### src/rtl/eight_bit_piso_transmitter_if.sv
`default_nettype none
// +--------------------------------------------------------------------------+
// | Module      : eight_bit_piso_transmitter_if                              |
// | Description : Load-side handshake and serial-side signal bundle for the  |
// |               parallel-in/serial-out transmitter.                        |
// |   in         parallel word offered by the producer                       |
// |   load_valid producer has a word on in                                   |
// |   load_ready transmitter accepts a word this cycle                       |
// |   ser_out    serial data bit                                             |
// |   ser_valid  ser_out carries a valid bit                                 |
// |   last       final bit of a frame                                        |
// |   busy       frame in progress                                           |
// |   slave  modport : transmitter side                                      |
// |   master modport : producer / consumer side (testbench, parent block)    |
// | Revision    : 1.0  initial release                                       |
// +--------------------------------------------------------------------------+
interface eight_bit_piso_transmitter_if #(
   parameter int WIDTH = 8
);
   logic [WIDTH-1:0] in;
   logic             load_valid;
   logic             load_ready;
   logic             ser_out;
   logic             ser_valid;
   logic             last;
   logic             busy;

   modport slave (
      input  in,
      input  load_valid,
      output load_ready,
      output ser_out,
      output ser_valid,
      output last,
      output busy
   );

   modport master (
      output in,
      output load_valid,
      input  load_ready,
      input  ser_out,
      input  ser_valid,
      input  last,
      input  busy
   );
endinterface
`default_nettype wire

### src/rtl/eight_bit_piso_transmitter.sv
`default_nettype none
// +--------------------------------------------------------------------------+
// | Module      : eight_bit_piso_transmitter                                 |
// | Description : Parallel-in/serial-out transmitter. Accepts a WIDTH-bit    |
// |               word over a valid/ready handshake and shifts it out one    |
// |               bit per clock, flagging the final bit of each frame with   |
// |               last. Frames may be chained back-to-back without gaps.     |
// | Parameters  : WIDTH     data word width (>= 2)                           |
// |               MSB_FIRST 0: bit 0 first, 1: bit WIDTH-1 first             |
// | Macro       : PIPO_TX_PARITY_EN - when defined, an even-parity bit is    |
// |               appended after the data bits and carries last.             |
// | Ports       : clk  rising-edge clock                                     |
// |               rst  asynchronous reset, active low                        |
// |               bus  slave modport: in, load_valid -> load_ready,          |
// |                    ser_out, ser_valid, last, busy                        |
// | Revision    : 1.0  initial release                                       |
// +--------------------------------------------------------------------------+
module eight_bit_piso_transmitter #(
   parameter int WIDTH     = 8,
   parameter bit MSB_FIRST = 1'b0
) (
   input  wire                            clk,
   input  wire                            rst,
   eight_bit_piso_transmitter_if.slave    bus
);

`ifdef PIPO_TX_PARITY_EN
   localparam int FRAME = WIDTH + 1;
`else
   localparam int FRAME = WIDTH;
`endif
   localparam int CNT_W = $clog2(WIDTH + 1);

   typedef enum logic [0:0] {
      S_IDLE  = 1'b0,
      S_SHIFT = 1'b1
   } state_t;

   state_t           state_q, state_d;
   logic [WIDTH-1:0] shreg_q, shreg_d;
   logic [CNT_W-1:0] cnt_q, cnt_d;
   logic             ser_out_q, ser_out_d;
   logic             ser_valid_q, ser_valid_d;
   logic             last_q, last_d;
   logic             busy_q, busy_d;
`ifdef PIPO_TX_PARITY_EN
   logic             parity_q, parity_d;
`endif

   logic             last_bit;
   logic             load_ready;
   logic             accept;

   // The last-bit cycle is the one where the final frame bit sits on the
   // output registers; a new word may be taken in that same cycle.
   assign last_bit   = (state_q == S_SHIFT) && (cnt_q == CNT_W'(FRAME - 1));
   assign load_ready = (state_q == S_IDLE) || last_bit;
   assign accept     = bus.load_valid && load_ready;

   always_comb begin
      state_d     = state_q;
      shreg_d     = shreg_q;
      cnt_d       = cnt_q;
      ser_out_d   = 1'b0;
      ser_valid_d = 1'b0;
      last_d      = 1'b0;
      busy_d      = 1'b0;
`ifdef PIPO_TX_PARITY_EN
      parity_d    = parity_q;
`endif

      if (accept) begin
         // The first bit goes straight to the output register on the
         // accepting edge; the shift register keeps the remaining bits.
         state_d     = S_SHIFT;
         cnt_d       = '0;
         ser_valid_d = 1'b1;
         busy_d      = 1'b1;
         if (MSB_FIRST) begin
            ser_out_d = bus.in[WIDTH-1];
            shreg_d   = bus.in << 1;
         end else begin
            ser_out_d = bus.in[0];
            shreg_d   = bus.in >> 1;
         end
`ifdef PIPO_TX_PARITY_EN
         parity_d    = ^bus.in;
`endif
      end else if (state_q == S_SHIFT) begin
         if (last_bit) begin
            state_d = S_IDLE;
            cnt_d   = '0;
         end else begin
            cnt_d       = cnt_q + CNT_W'(1);
            ser_valid_d = 1'b1;
            busy_d      = 1'b1;
            last_d      = (cnt_q == CNT_W'(FRAME - 2));
`ifdef PIPO_TX_PARITY_EN
            if (cnt_q == CNT_W'(WIDTH - 1)) begin
               // All data bits have gone; the parity bit closes the frame.
               ser_out_d = parity_q;
            end else
`endif
            if (MSB_FIRST) begin
               ser_out_d = shreg_q[WIDTH-1];
               shreg_d   = shreg_q << 1;
            end else begin
               ser_out_d = shreg_q[0];
               shreg_d   = shreg_q >> 1;
            end
         end
      end
   end

   always_ff @(posedge clk or negedge rst) begin
      if (!rst) begin
         state_q     <= S_IDLE;
         shreg_q     <= '0;
         cnt_q       <= '0;
         ser_out_q   <= 1'b0;
         ser_valid_q <= 1'b0;
         last_q      <= 1'b0;
         busy_q      <= 1'b0;
`ifdef PIPO_TX_PARITY_EN
         parity_q    <= 1'b0;
`endif
      end else begin
         state_q     <= state_d;
         shreg_q     <= shreg_d;
         cnt_q       <= cnt_d;
         ser_out_q   <= ser_out_d;
         ser_valid_q <= ser_valid_d;
         last_q      <= last_d;
         busy_q      <= busy_d;
`ifdef PIPO_TX_PARITY_EN
         parity_q    <= parity_d;
`endif
      end
   end

   assign bus.load_ready = load_ready;
   assign bus.ser_out    = ser_out_q;
   assign bus.ser_valid  = ser_valid_q;
   assign bus.last       = last_q;
   assign bus.busy       = busy_q;

endmodule
`default_nettype wire

### src/flat_wrapper.sv
// flat-port wrapper written by rule: the top's interface ports become plain ports
module eight_bit_piso_transmitter_flat 
#(
   parameter int WIDTH     = 8,
   parameter bit MSB_FIRST = 1'b0
)
  (clk, rst, bus_in, bus_load_valid, bus_load_ready, bus_ser_out, bus_ser_valid, bus_last, bus_busy);
  eight_bit_piso_transmitter_if #(.WIDTH(WIDTH)) bus_i ();
  input  wire clk;
  input  wire rst;
  input wire logic [$bits(bus_i.in)-1:0] bus_in;
  input wire logic [$bits(bus_i.load_valid)-1:0] bus_load_valid;
  output wire logic [$bits(bus_i.load_ready)-1:0] bus_load_ready;
  output wire logic [$bits(bus_i.ser_out)-1:0] bus_ser_out;
  output wire logic [$bits(bus_i.ser_valid)-1:0] bus_ser_valid;
  output wire logic [$bits(bus_i.last)-1:0] bus_last;
  output wire logic [$bits(bus_i.busy)-1:0] bus_busy;
  assign bus_i.in = bus_in;
  assign bus_i.load_valid = bus_load_valid;
  assign bus_load_ready = bus_i.load_ready;
  assign bus_ser_out = bus_i.ser_out;
  assign bus_ser_valid = bus_i.ser_valid;
  assign bus_last = bus_i.last;
  assign bus_busy = bus_i.busy;
  eight_bit_piso_transmitter #(.WIDTH(WIDTH), .MSB_FIRST(MSB_FIRST)) u_core (.clk(clk), .rst(rst), .bus(bus_i));
endmodule
### config.mk
export PLATFORM = ihp-sg13g2
export DESIGN_NAME = eight_bit_piso_transmitter_flat
export DESIGN_NICKNAME = d
export VERILOG_FILES = /design/src/rtl/eight_bit_piso_transmitter_if.sv /design/src/rtl/eight_bit_piso_transmitter.sv /design/src/flat_wrapper.sv
export SDC_FILE = /design/constraint.sdc
export NUM_CORES = 1
export LEC_CHECK = 0
export BUFFER_PORTS_ARGS = -buffer_cell sg13g2_buf_4
export CORE_AREA = 18 18 81 84
export DETAILED_ROUTE_END_ITERATION = 10
export DIE_AREA = 0 0 99 102
export GPL_ROUTABILITY_DRIVEN = 0
export HOLD_SLACK_MARGIN = 0.1
export SETUP_SLACK_MARGIN = 0.15
export SLEW_MARGIN = 25
export SYNTH_ARGS = -nofsm -noshare
export SYNTH_HDL_FRONTEND = slang
export SYNTH_SLANG_ARGS = --single-unit
### constraint.sdc
create_clock -name clk -period 1.4 [get_ports clk]
set_clock_uncertainty 0.15 [all_clocks]
set_input_delay 0.28 -clock clk [delete_from_list [all_inputs] [get_ports clk]]
set_output_delay 0.28 -clock clk [all_outputs]
set_load 0.02 [all_outputs]
==> results.py, run 1 <==
metrics = {
    "status": {
        "status": "finished, final reports clean",
    },
    "worst_setup_path": {
        "cp_max_fo": 3,
        "cpPeakStageDelay_ns": 0.21,
        "cp-start-kind": "register",
        "required_ns": 1.32,
        "crit_path_frequent_cell": "buf_1",
        "crit_type": "register to register",
        "arrival_ns": 1.17,
        "path_cells": "nand2b_1, o21ai_1, buf_1, buf_2, buf_1, buf_1, buf_1, buf_1, buf_1, nand2b_1",
        "cp-end-kind": "register",
        "crit_slowest_cell": "dfrbpq_2",
    },
    "synthesis": {
        "synth_top_flop_cell": "dfrbpq_1",
        "ys_types": 18,
        "avgSynthCellArea_sq_um": 22.5,
        "synthXorXnorAreaFrac_pct": 2.48,
        "yosysTopAreaCell": "dfrbpq_1",
        "yosys-top-cells-count": "14 x dfrbpq_1, 14 x mux2_1, 3 x nand2_1, 3 x o21ai_1",
        "synth_cells": 52,
        "yosysWarnings": 1,
        "synth_nets": 63,
        "yosysTopAreaCellShare_pct": 58.5,
        "seq_area_frac_synth_pct": 58.5,
        "yosys.area_share.simple_pct": 8.98,
        "synth-seq-cells": 14,
        "synth-compound-area-share_pct": 4.02,
        "synth_area_leaders": "dfrbpq_1 59%, mux2_1 22%, xor2_1 2.5%",
        "synth_comb_area_leader": "multiplexers",
        "synth_mux_area_share_pct": 21.7,
        "syn_area_sq_um": 1170,
    },
    "cts": {
        "numCtsBuffers": 3,
        "cts_buffer_depth": 2,
        "cts.sinks": 14,
        "htreeDepth": 1,
        "clk_pin_slew_ns": 0.08,
        "clk_latency_ns": 0.18,
        "cts_tree": "done",
        "cts_root_buf": "buf_2",
    },
    "pwr": {
        "power_uw": 1410,
        "pwr-share-comb_pct": 34.9,
        "peakVddDrop_mv": 4.71,
        "p_per_area_nw_per_um2": 936,
        "intPower_uw": 1070,
        "switching_power_uw": 340,
        "clkPwrFrac_pct": 8.6,
        "p_seq_share_pct": 56.5,
        "switching_share_pct": 24.1,
        "p_leak_uw": 0.163,
    },
    "die": {
        "die_area_sq_um": 10100,
        "die_h_um": 102,
        "die_w_um": 99,
        "pin_count": 16,
        "tap_cells": 0,
        "start_util_pct": 29.2,
        "num_rows": 17,
        "fp.coreArea_sq_um": 4010,
    },
    "sta": {
        "rsz0062_at_grt": "true",
        "hold_viol": 0,
        "setup_tns_ns": 0,
        "relSlewSlack_pct": 91.1,
        "period_share_pct": 89.0,
        "holdWs_ns": 0.128,
        "max_clock_freq_mhz": 802,
        "setup_viol": 0,
        "tightest_slew_ns": 0.223,
        "worst_slack_ns": 0.154,
        "fanout_violations": 0,
        "slew_viol_final": 0,
        "post-route-min-period_ns": 1.25,
    },
    "grt": {
        "grt.overflow.total": 0,
        "grt.metal4_usage_pct": 0,
        "use_metal3_pct": 3.83,
        "gr-usage-metal2_pct": 8.60,
        "track_usage_pct": 2.98,
        "antenna_found_initial": 0,
        "grt_max_degree": 9,
        "grt_pass1_vias": 471,
        "busiest_layer": "Metal2",
        "grt_first_pass_wirelength_um": 3070,
    },
    "route": {
        "dr.pass1.iters": 4,
        "routedWlPerCell_um": 24.1,
        "vias": 453,
        "final_antenna_net_count": 0,
        "vias_per_cell": 5.39,
        "route.detailed.drc": 0,
        "routed_wl_um": 2020,
        "drt_iter0_drc": 24,
    },
    "run": {
        "cap_violations": 0,
    },
    "placement": {
        "port_buffers": 15,
        "pre_cts_ws_ns": 0.182,
        "dp_hpwl_um": 1410,
    },
    "finish": {
        "ff_latch_area_sq_um": 693,
        "area_growth_syn_to_layout_pct": 28.8,
        "drive_above_1_share_pct": 28.6,
        "n_antenna_cell": 0,
        "fin_nets": 97,
        "fill_cells": 261,
        "post-route-util_pct": 37.6,
        "multi_input_area_sq_um": 435,
    },
    "min_path": {
        "hp-class": "register to register",
    },
}
[worst max-delay path, delay by kind of cell (launching register included)]
| family | cells | cell delay [ns] |
|---|---|---|
| flops | 1 | 0.21 |
| buf+inv | 7 | 0.53 |
| simple gates | 2 | 0.14 |
| compound gates | 1 | 0.12 |
[final timing paths]
check / cells past startpoint / slack (ns) / start / to
max: 10 / 0.15 / u_core.cnt_q[3] / u_core.bus.ser_valid
min: 1 / 0.13 / u_core.cnt_q[0] / u_core.bus.last
max reg2reg: 10 / 0.15 / u_core.cnt_q[3] / u_core.bus.ser_valid
min reg2reg: 1 / 0.13 / u_core.cnt_q[0] / u_core.bus.last
max in group asynchronous: 2 / 0.65 / rst / u_core.shreg_q[2]
min in group asynchronous: 1 / 0.15 / rst / u_core.cnt_q[1]
[layout by cell type (no fill, tap or decap), drive strengths merged]
master / instances
nand3: 1
nor2b: 1
xor2: 2
a22oi: 1
mux2: 14
dfrbpq: 14
and2: 2
buf: 35
a21oi: 1
nor4: 1
nor2: 1
nand2b: 2
inv: 2
nand2: 4
o21ai: 3
[through the flow]
stage | std cells | instance area [sq um]
2_1_floorplan | 52 | 1170
3_3_place_gp | 67 | 1370
3_5_place_dp | 67 | 1370
4_1_cts | 77 | 1460
5_1_grt | 84 | 1510
6_report | 84 | 1510
[power groups by stage]
stage / Clock [uW] / Sequential [uW] / Combinational [uW]
CTS: 126 / 817 / 420
global route: 141 / 806 / 537
floorplan: 0 / 820 / 276
global placement: 0 / 817 / 369
detailed placement: 0 / 823 / 376
finish: 122 / 799 / 493
[layout make-up]
| type | instances | share of cell area (%) |
|---|---|---|
| clock buffers | 3 | 1.80 |
| flip-flops and latches | 14 | 45.9 |
| multi-input cells | 33 | 28.8 |
| inverters | 2 | 0.721 |
| repair buffers | 32 | 22.7 |
[state kept, by name (all words and copies together), names as in the netlist]
register	count
u_core.bus.ser_out	1
u_core.shreg_q	7
u_core.bus.last	1
u_core.cnt_q	4
u_core.bus.ser_valid	1
[metal layers]
metal,wire (um),part of all wire (%),up-vias
Metal1,-,-,254
Metal2,1220,60,193
Metal3,792,39,6
Metal4,11,0.54,0
Metal5,0,0,-
[cells by family (layout without fill, tap and decap cells)]
logic type             after synthesis  count (layout)
AND/OR/NAND/NOR                     12              12
buffers and inverters                5              37
multiplexers                        14              14
AO/OA/AOI/OAI                        5               5
XOR/XNOR                             2               2
flip-flops                          14              14
[what timing repair did]
item	in CTS	in global routing
setup buffers	7	7
gates resized for setup	3	2
setup endpoints to repair	1	9
endpoints found under the hold margin	0	0
pin swaps	1	1
hold buffers	0	0
Power figures use the tool's default switching activity.
==> inputs of run 2 (changes only) <==
- CELL_PAD_IN_SITES_DETAIL_PLACEMENT: default -> 1
- CELL_PAD_IN_SITES_GLOBAL_PLACEMENT: default -> 1
- CTS_CLUSTER_SIZE: default -> 5
- PLACE_DENSITY_LB_ADDON: default -> 0.1
==> run 2 against run 1 <==
  * Non-clock buffer count decreased by 6
  * Via count is 3.1% lower
  * Largest power group unchanged
  * Critical path type is now register to output port
  * First-iteration DRC count increased by 17%
  * Combinational power shrank 11%
  * Sequential share of layout area grew 1.4 points
  * Setup slack improved by 0.050 ns
==> results.py, run 2 (synthesis results as in run 1) <==
metrics = {
    "worst_setup_path": {
        "required_ns": 0.97,
        "crit_slowest_cell": "dfrbpq_2",
        "path_cells": "nand2b_1, o21ai_1, buf_4",
        "crit_path_start": "u_core.cnt_q[3]",
        "rrSetupSlack_ns": 0.34,
        "critical_path.top_delay_family": "flip-flops",
        "arrival_ns": 0.77,
        "crit_type": "register to output port",
        "r2r-end": "u_core.bus.ser_out",
        "cp_max_fo": 3,
        "path_buf_inv": 1,
        "cpPeakStageDelay_ns": 0.21,
        "rr_worst_depth": 4,
        "reg2reg_from": "u_core.cnt_q[3]",
        "cp-end-kind": "output port",
        "cp-start-kind": "register",
    },
    "sta": {
        "period_share_pct": 85.4,
        "hold_viol": 0,
        "relSlewSlack_pct": 91.4,
        "tightest_slew_ns": 0.215,
        "holdWs_ns": 0.153,
        "slew_viol_final": 0,
        "setup_tns_ns": 0,
        "max_clock_freq_mhz": 836,
        "fanout_violations": 0,
        "setup_viol": 0,
        "post-route-min-period_ns": 1.20,
        "rsz0062_at_grt": "true",
    },
    "min_path": {
        "min_from": "u_core.cnt_q[3]",
        "min_path_cells": 1,
        "hp-class": "register to register",
        "min_to": "u_core.cnt_q[3]",
    },
    "die": {
        "die_h_um": 102,
        "die_w_um": 99,
        "num_rows": 17,
        "tap_cells": 0,
        "fp.coreArea_sq_um": 4010,
        "start_util_pct": 29.2,
        "die_area_sq_um": 10100,
        "pin_count": 16,
    },
    "route": {
        "routedWlPerCell_um": 24.8,
        "vias_per_cell": 5.63,
        "route.detailed.drc": 0,
        "final_antenna_net_count": 0,
        "vias": 439,
        "dr.pass1.iters": 4,
        "drt_iter0_drc": 28,
        "routed_wl_um": 1930,
    },
    "run": {
        "cap_violations": 0,
    },
    "cts": {
        "cts_buffer_depth": 2,
        "clk_pin_slew_ns": 0.07,
        "cts_tree": "done",
        "clk_latency_ns": 0.17,
        "cts_root_buf": "buf_2",
        "htreeDepth": 1,
        "cts.sinks": 14,
        "hold_buffers": 0,
        "numCtsBuffers": 3,
    },
    "finish": {
        "fill_cells": 272,
        "fin_nets": 91,
        "top_register": "u_core.shreg_q",
        "layout_common_cells": "15 x buf_4, 14 x mux2_1, 11 x buf_1",
        "area_growth_syn_to_layout_pct": 24.9,
        "top_regs": "u_core.shreg_q: 7 flops, u_core.cnt_q: 4 flops",
        "largest_register_ffs": 7,
        "drive_above_1_share_pct": 29.5,
        "final_common_cell": "buf_4",
        "stdcell_area_sq_um": 1460,
        "n_antenna_cell": 0,
    },
    "pwr": {
        "peakVddDrop_mv": 2.81,
        "p_per_area_nw_per_um2": 925,
        "p_leak_uw": 0.162,
    },
    "grt": {
        "grt.overflow.total": 0,
        "grt_pass1_vias": 501,
        "track_usage_pct": 2.77,
        "grt_max_degree": 9,
        "antenna_found_initial": 0,
        "grt_first_pass_wirelength_um": 2970,
    },
    "placement": {
        "port_buffers": 15,
        "dp_hpwl_um": 1420,
        "placedInstanceArea_sq_um": 1380,
    },
    "status": {
        "status": "finished, final reports clean",
    },
}
-- run 2: cell count changes in the layout (fill, tap and decap cells not counted) --
| cell | change |
|---|---|
| buf_1 | -5 |
| buf_2 | -1 |
-- run 2: cell type report --
class                           count  area (sq um)  area share [%]
Sequential cell                    14           693            47.3
Multi-Input combinational cell     33           435            29.7
Timing Repair Buffer               26           298            20.3
Clock buffer                        3          27.2            1.86
Inverter                            2          10.9           0.743
-- run 2: worst register-to-register path: cells and delay by family, from the launching register on --
kind | cells | stage delay, ns
AO/OA/AOI/OAI | 1 | 0.15
buffers and inverters | 1 | 0.18
multiplexers | 1 | 0.18
AND/OR/NAND/NOR | 1 | 0.08
flip-flops | 1 | 0.21
-- run 2: what timing repair did --
action                                  in CTS  in global routing
setup buffers                                1                  6
pin swaps                                    1                  1
gates cloned                                 0                  0
endpoints found under the setup margin       1                  1
resized for setup                            3                  1
-- run 2: worst max path at each step --
stage | endpoint | cells past startpoint
2_1_floorplan | bus_load_ready | 3
3_3_place_gp | u_core.shreg_q[1] | 4
3_5_place_dp | u_core.shreg_q[1] | 4
4_1_cts | bus_load_ready | 3
5_1_grt | bus_load_ready | 3
6_report | bus_load_ready | 3
-- run 2: power breakdown --
| group | internal (uW) | switching (uW) |
|---|---|---|
| registers | 745 | 56.2 |
| clock network | 43.1 | 73.0 |
| logic | 251 | 186 |
| total | 1040 | 315 |
-- run 2: per-stage QoR --
stage	total power (uW)	util, %	setup slack (ns)	cells
floorplan	1100	-	0.432	52
global placement	1210	34.4	0.250	68
detailed placement	1210	34.4	0.251	68
CTS	1330	35.4	0.156	72
global route	1430	36.5	0.108	78
finish	1350	36.5	0.204	78
-- run 2: per-layer routing --
metal / vias up / track usage [%] / part of all wire [%] / routed length, um
Metal1: 240 / - / - / -
Metal2: 191 / 5.92 / 49 / 941
Metal3: 8 / 5.20 / 49 / 943
Metal4: 0 / 0 / 2.4 / 46
Metal5: - / 0 / 0 / 0
==> inputs of run 3 (changes only) <==
- CTS_BUF_LIST: default -> sg13g2_buf_8
==> run 3 against run 2 <==
  * Critical path depth is the same
  * First-iteration DRC count shrank 43%
  * Largest power group unchanged
  * Critical endpoint unchanged
  * Highest routed layer is now Metal3
  * Critical path type unchanged
  * Sequential share of layout area shrank 0.36 points
  * Power grew 7.3%
  * Setup slack gained 0.044 ns
==> results.py, run 3 (synthesis results as in run 1) <==
metrics = {
    "route": {
        "routed_wl_um": 1790,
        "wl_metal4_um": 0,
        "final_antenna_net_count": 0,
        "drt-metal2-wl_um": 883,
        "dr.pass1.iters": 4,
        "routedWlPerCell_um": 24.5,
        "metal3_length_um": 904,
        "vias": 404,
        "vias_per_cell": 5.53,
        "drt_iter0_drc": 16,
        "route.detailed.drc": 0,
    },
    "cts": {
        "hold_buffers": 0,
        "cts_tree": "done",
        "clk_latency_ns": 0.13,
        "cts_root_buf": "buf_8",
        "clk_pin_slew_ns": 0.03,
        "cts_buffer_depth": 2,
        "htreeDepth": 1,
        "numCtsBuffers": 3,
        "cts.sinks": 14,
    },
    "placement": {
        "dp_hpwl_um": 1420,
        "port_buffers": 15,
    },
    "die": {
        "tap_cells": 0,
        "start_util_pct": 29.2,
        "fp.coreArea_sq_um": 4010,
        "pin_count": 16,
        "num_rows": 17,
        "die_area_sq_um": 10100,
        "die_h_um": 102,
        "die_w_um": 99,
    },
    "finish": {
        "post-route-util_pct": 36.6,
        "n_antenna_cell": 0,
        "top_regs": "u_core.shreg_q: 7 flops, u_core.cnt_q: 4 flops",
        "final_common_cell": "buf_4",
        "top_register": "u_core.shreg_q",
        "largest_register_ffs": 7,
        "drive_above_1_share_pct": 28.8,
        "area_growth_syn_to_layout_pct": 25.2,
        "fin_nets": 86,
        "layout_common_cells": "15 x buf_4, 14 x mux2_1, 12 x dfrbpq_1",
    },
    "pwr": {
        "peakVddDrop_mv": 5.14,
        "p_leak_uw": 0.165,
        "p_per_area_nw_per_um2": 990,
    },
    "grt": {
        "grt_max_degree": 9,
        "grt.overflow.total": 0,
        "grt_first_pass_wirelength_um": 2940,
        "track_usage_pct": 2.64,
        "grt_pass1_vias": 492,
        "antenna_found_initial": 0,
    },
    "sta": {
        "relSlewSlack_pct": 91.4,
        "max_clock_freq_mhz": 868,
        "tightest_slew_ns": 0.214,
        "post-route-min-period_ns": 1.15,
        "fanout_violations": 0,
        "hold_viol": 0,
        "slew_viol_final": 0,
        "setup_viol": 0,
        "period_share_pct": 82.3,
        "setup_tns_ns": 0,
        "rsz0062_at_grt": "false",
    },
    "worst_setup_path": {
        "arrival_ns": 0.72,
        "path_buf_inv": 1,
        "required_ns": 0.97,
        "cp_max_fo": 4,
        "crit_slowest_cell": "dfrbpq_1",
        "cp-start-kind": "register",
        "cpPeakStageDelay_ns": 0.22,
        "crit_path_start": "u_core.cnt_q[2]",
        "path_cells": "nand2_2, o21ai_1, buf_4",
        "reg2reg_from": "u_core.cnt_q[2]",
        "critical_path.top_delay_family": "flip-flops",
        "crit_type": "register to output port",
        "cp-end-kind": "output port",
    },
    "min_path": {
        "min_from": "u_core.cnt_q[3]",
        "hp-class": "register to register",
    },
    "run": {
        "cap_violations": 0,
    },
    "status": {
        "status": "finished, final reports clean",
    },
}
-- run 3: cell count changes in the layout (fill, tap and decap cells not counted) --
cell,delta
buf_1,-5
buf_2,-3
buf_8,+3
dfrbpq_1,+2
dfrbpq_2,-2
-- run 3: timing repair --
| action | 4_1_cts | 5_1_grt |
|---|---|---|
| setup buffers | 0 | 2 |
| gates resized for setup | 0 | 2 |
| endpoints found under the setup margin | 0 | 1 |
-- run 3: power by group --
part	switching [uW]	internal (uW)
Sequential	68.0	749
Clock	84.6	158
Combinational	159	234
Total	312	1140
-- run 3: worst paths after layout --
path	depth (start not counted)	end	slack, ns
worst max-delay path	3	bus_load_ready	0.25
worst min-delay path	1	u_core.bus.last	0.13
worst max register to register	4	u_core.bus.ser_out	0.33
worst min register to register	1	u_core.bus.last	0.13
max in group asynchronous	2	u_core.bus.ser_out	0.60
min in group asynchronous	1	u_core.shreg_q[6]	0.21
-- run 3: layout make-up --
class | count | area (sq um)
Timing Repair Buffer | 21 | 261
Multi-Input combinational cell | 33 | 435
Inverter | 2 | 10.9
Fill cell | 268 | 2540
Sequential cell | 14 | 689
Clock buffer | 3 | 70.8
-- run 3: per-stage QoR --
| step | instance area (sq um) | hold slack, ns | power, uW | setup slack [ns] | cells |
|---|---|---|---|---|---|
| after CTS | 1450 | 0.132 | 1450 | 0.156 | 71 |
| final | 1470 | 0.131 | 1450 | 0.248 | 73 |
| after floorplan | 1170 | 0.0954 | 1100 | 0.432 | 52 |
| after global placement | 1380 | 0.128 | 1210 | 0.250 | 68 |
| after detailed placement | 1380 | 0.122 | 1210 | 0.251 | 68 |
| after global routing | 1470 | 0.158 | 1530 | 0.156 | 73 |
-- run 3: routing by layer --
metal	track usage [%]	part of all wire [%]	up-vias
Metal1	-	-	231
Metal2	5.41	49	173
Metal3	5.13	51	0
Metal4	0	0	0
Metal5	0	0	-
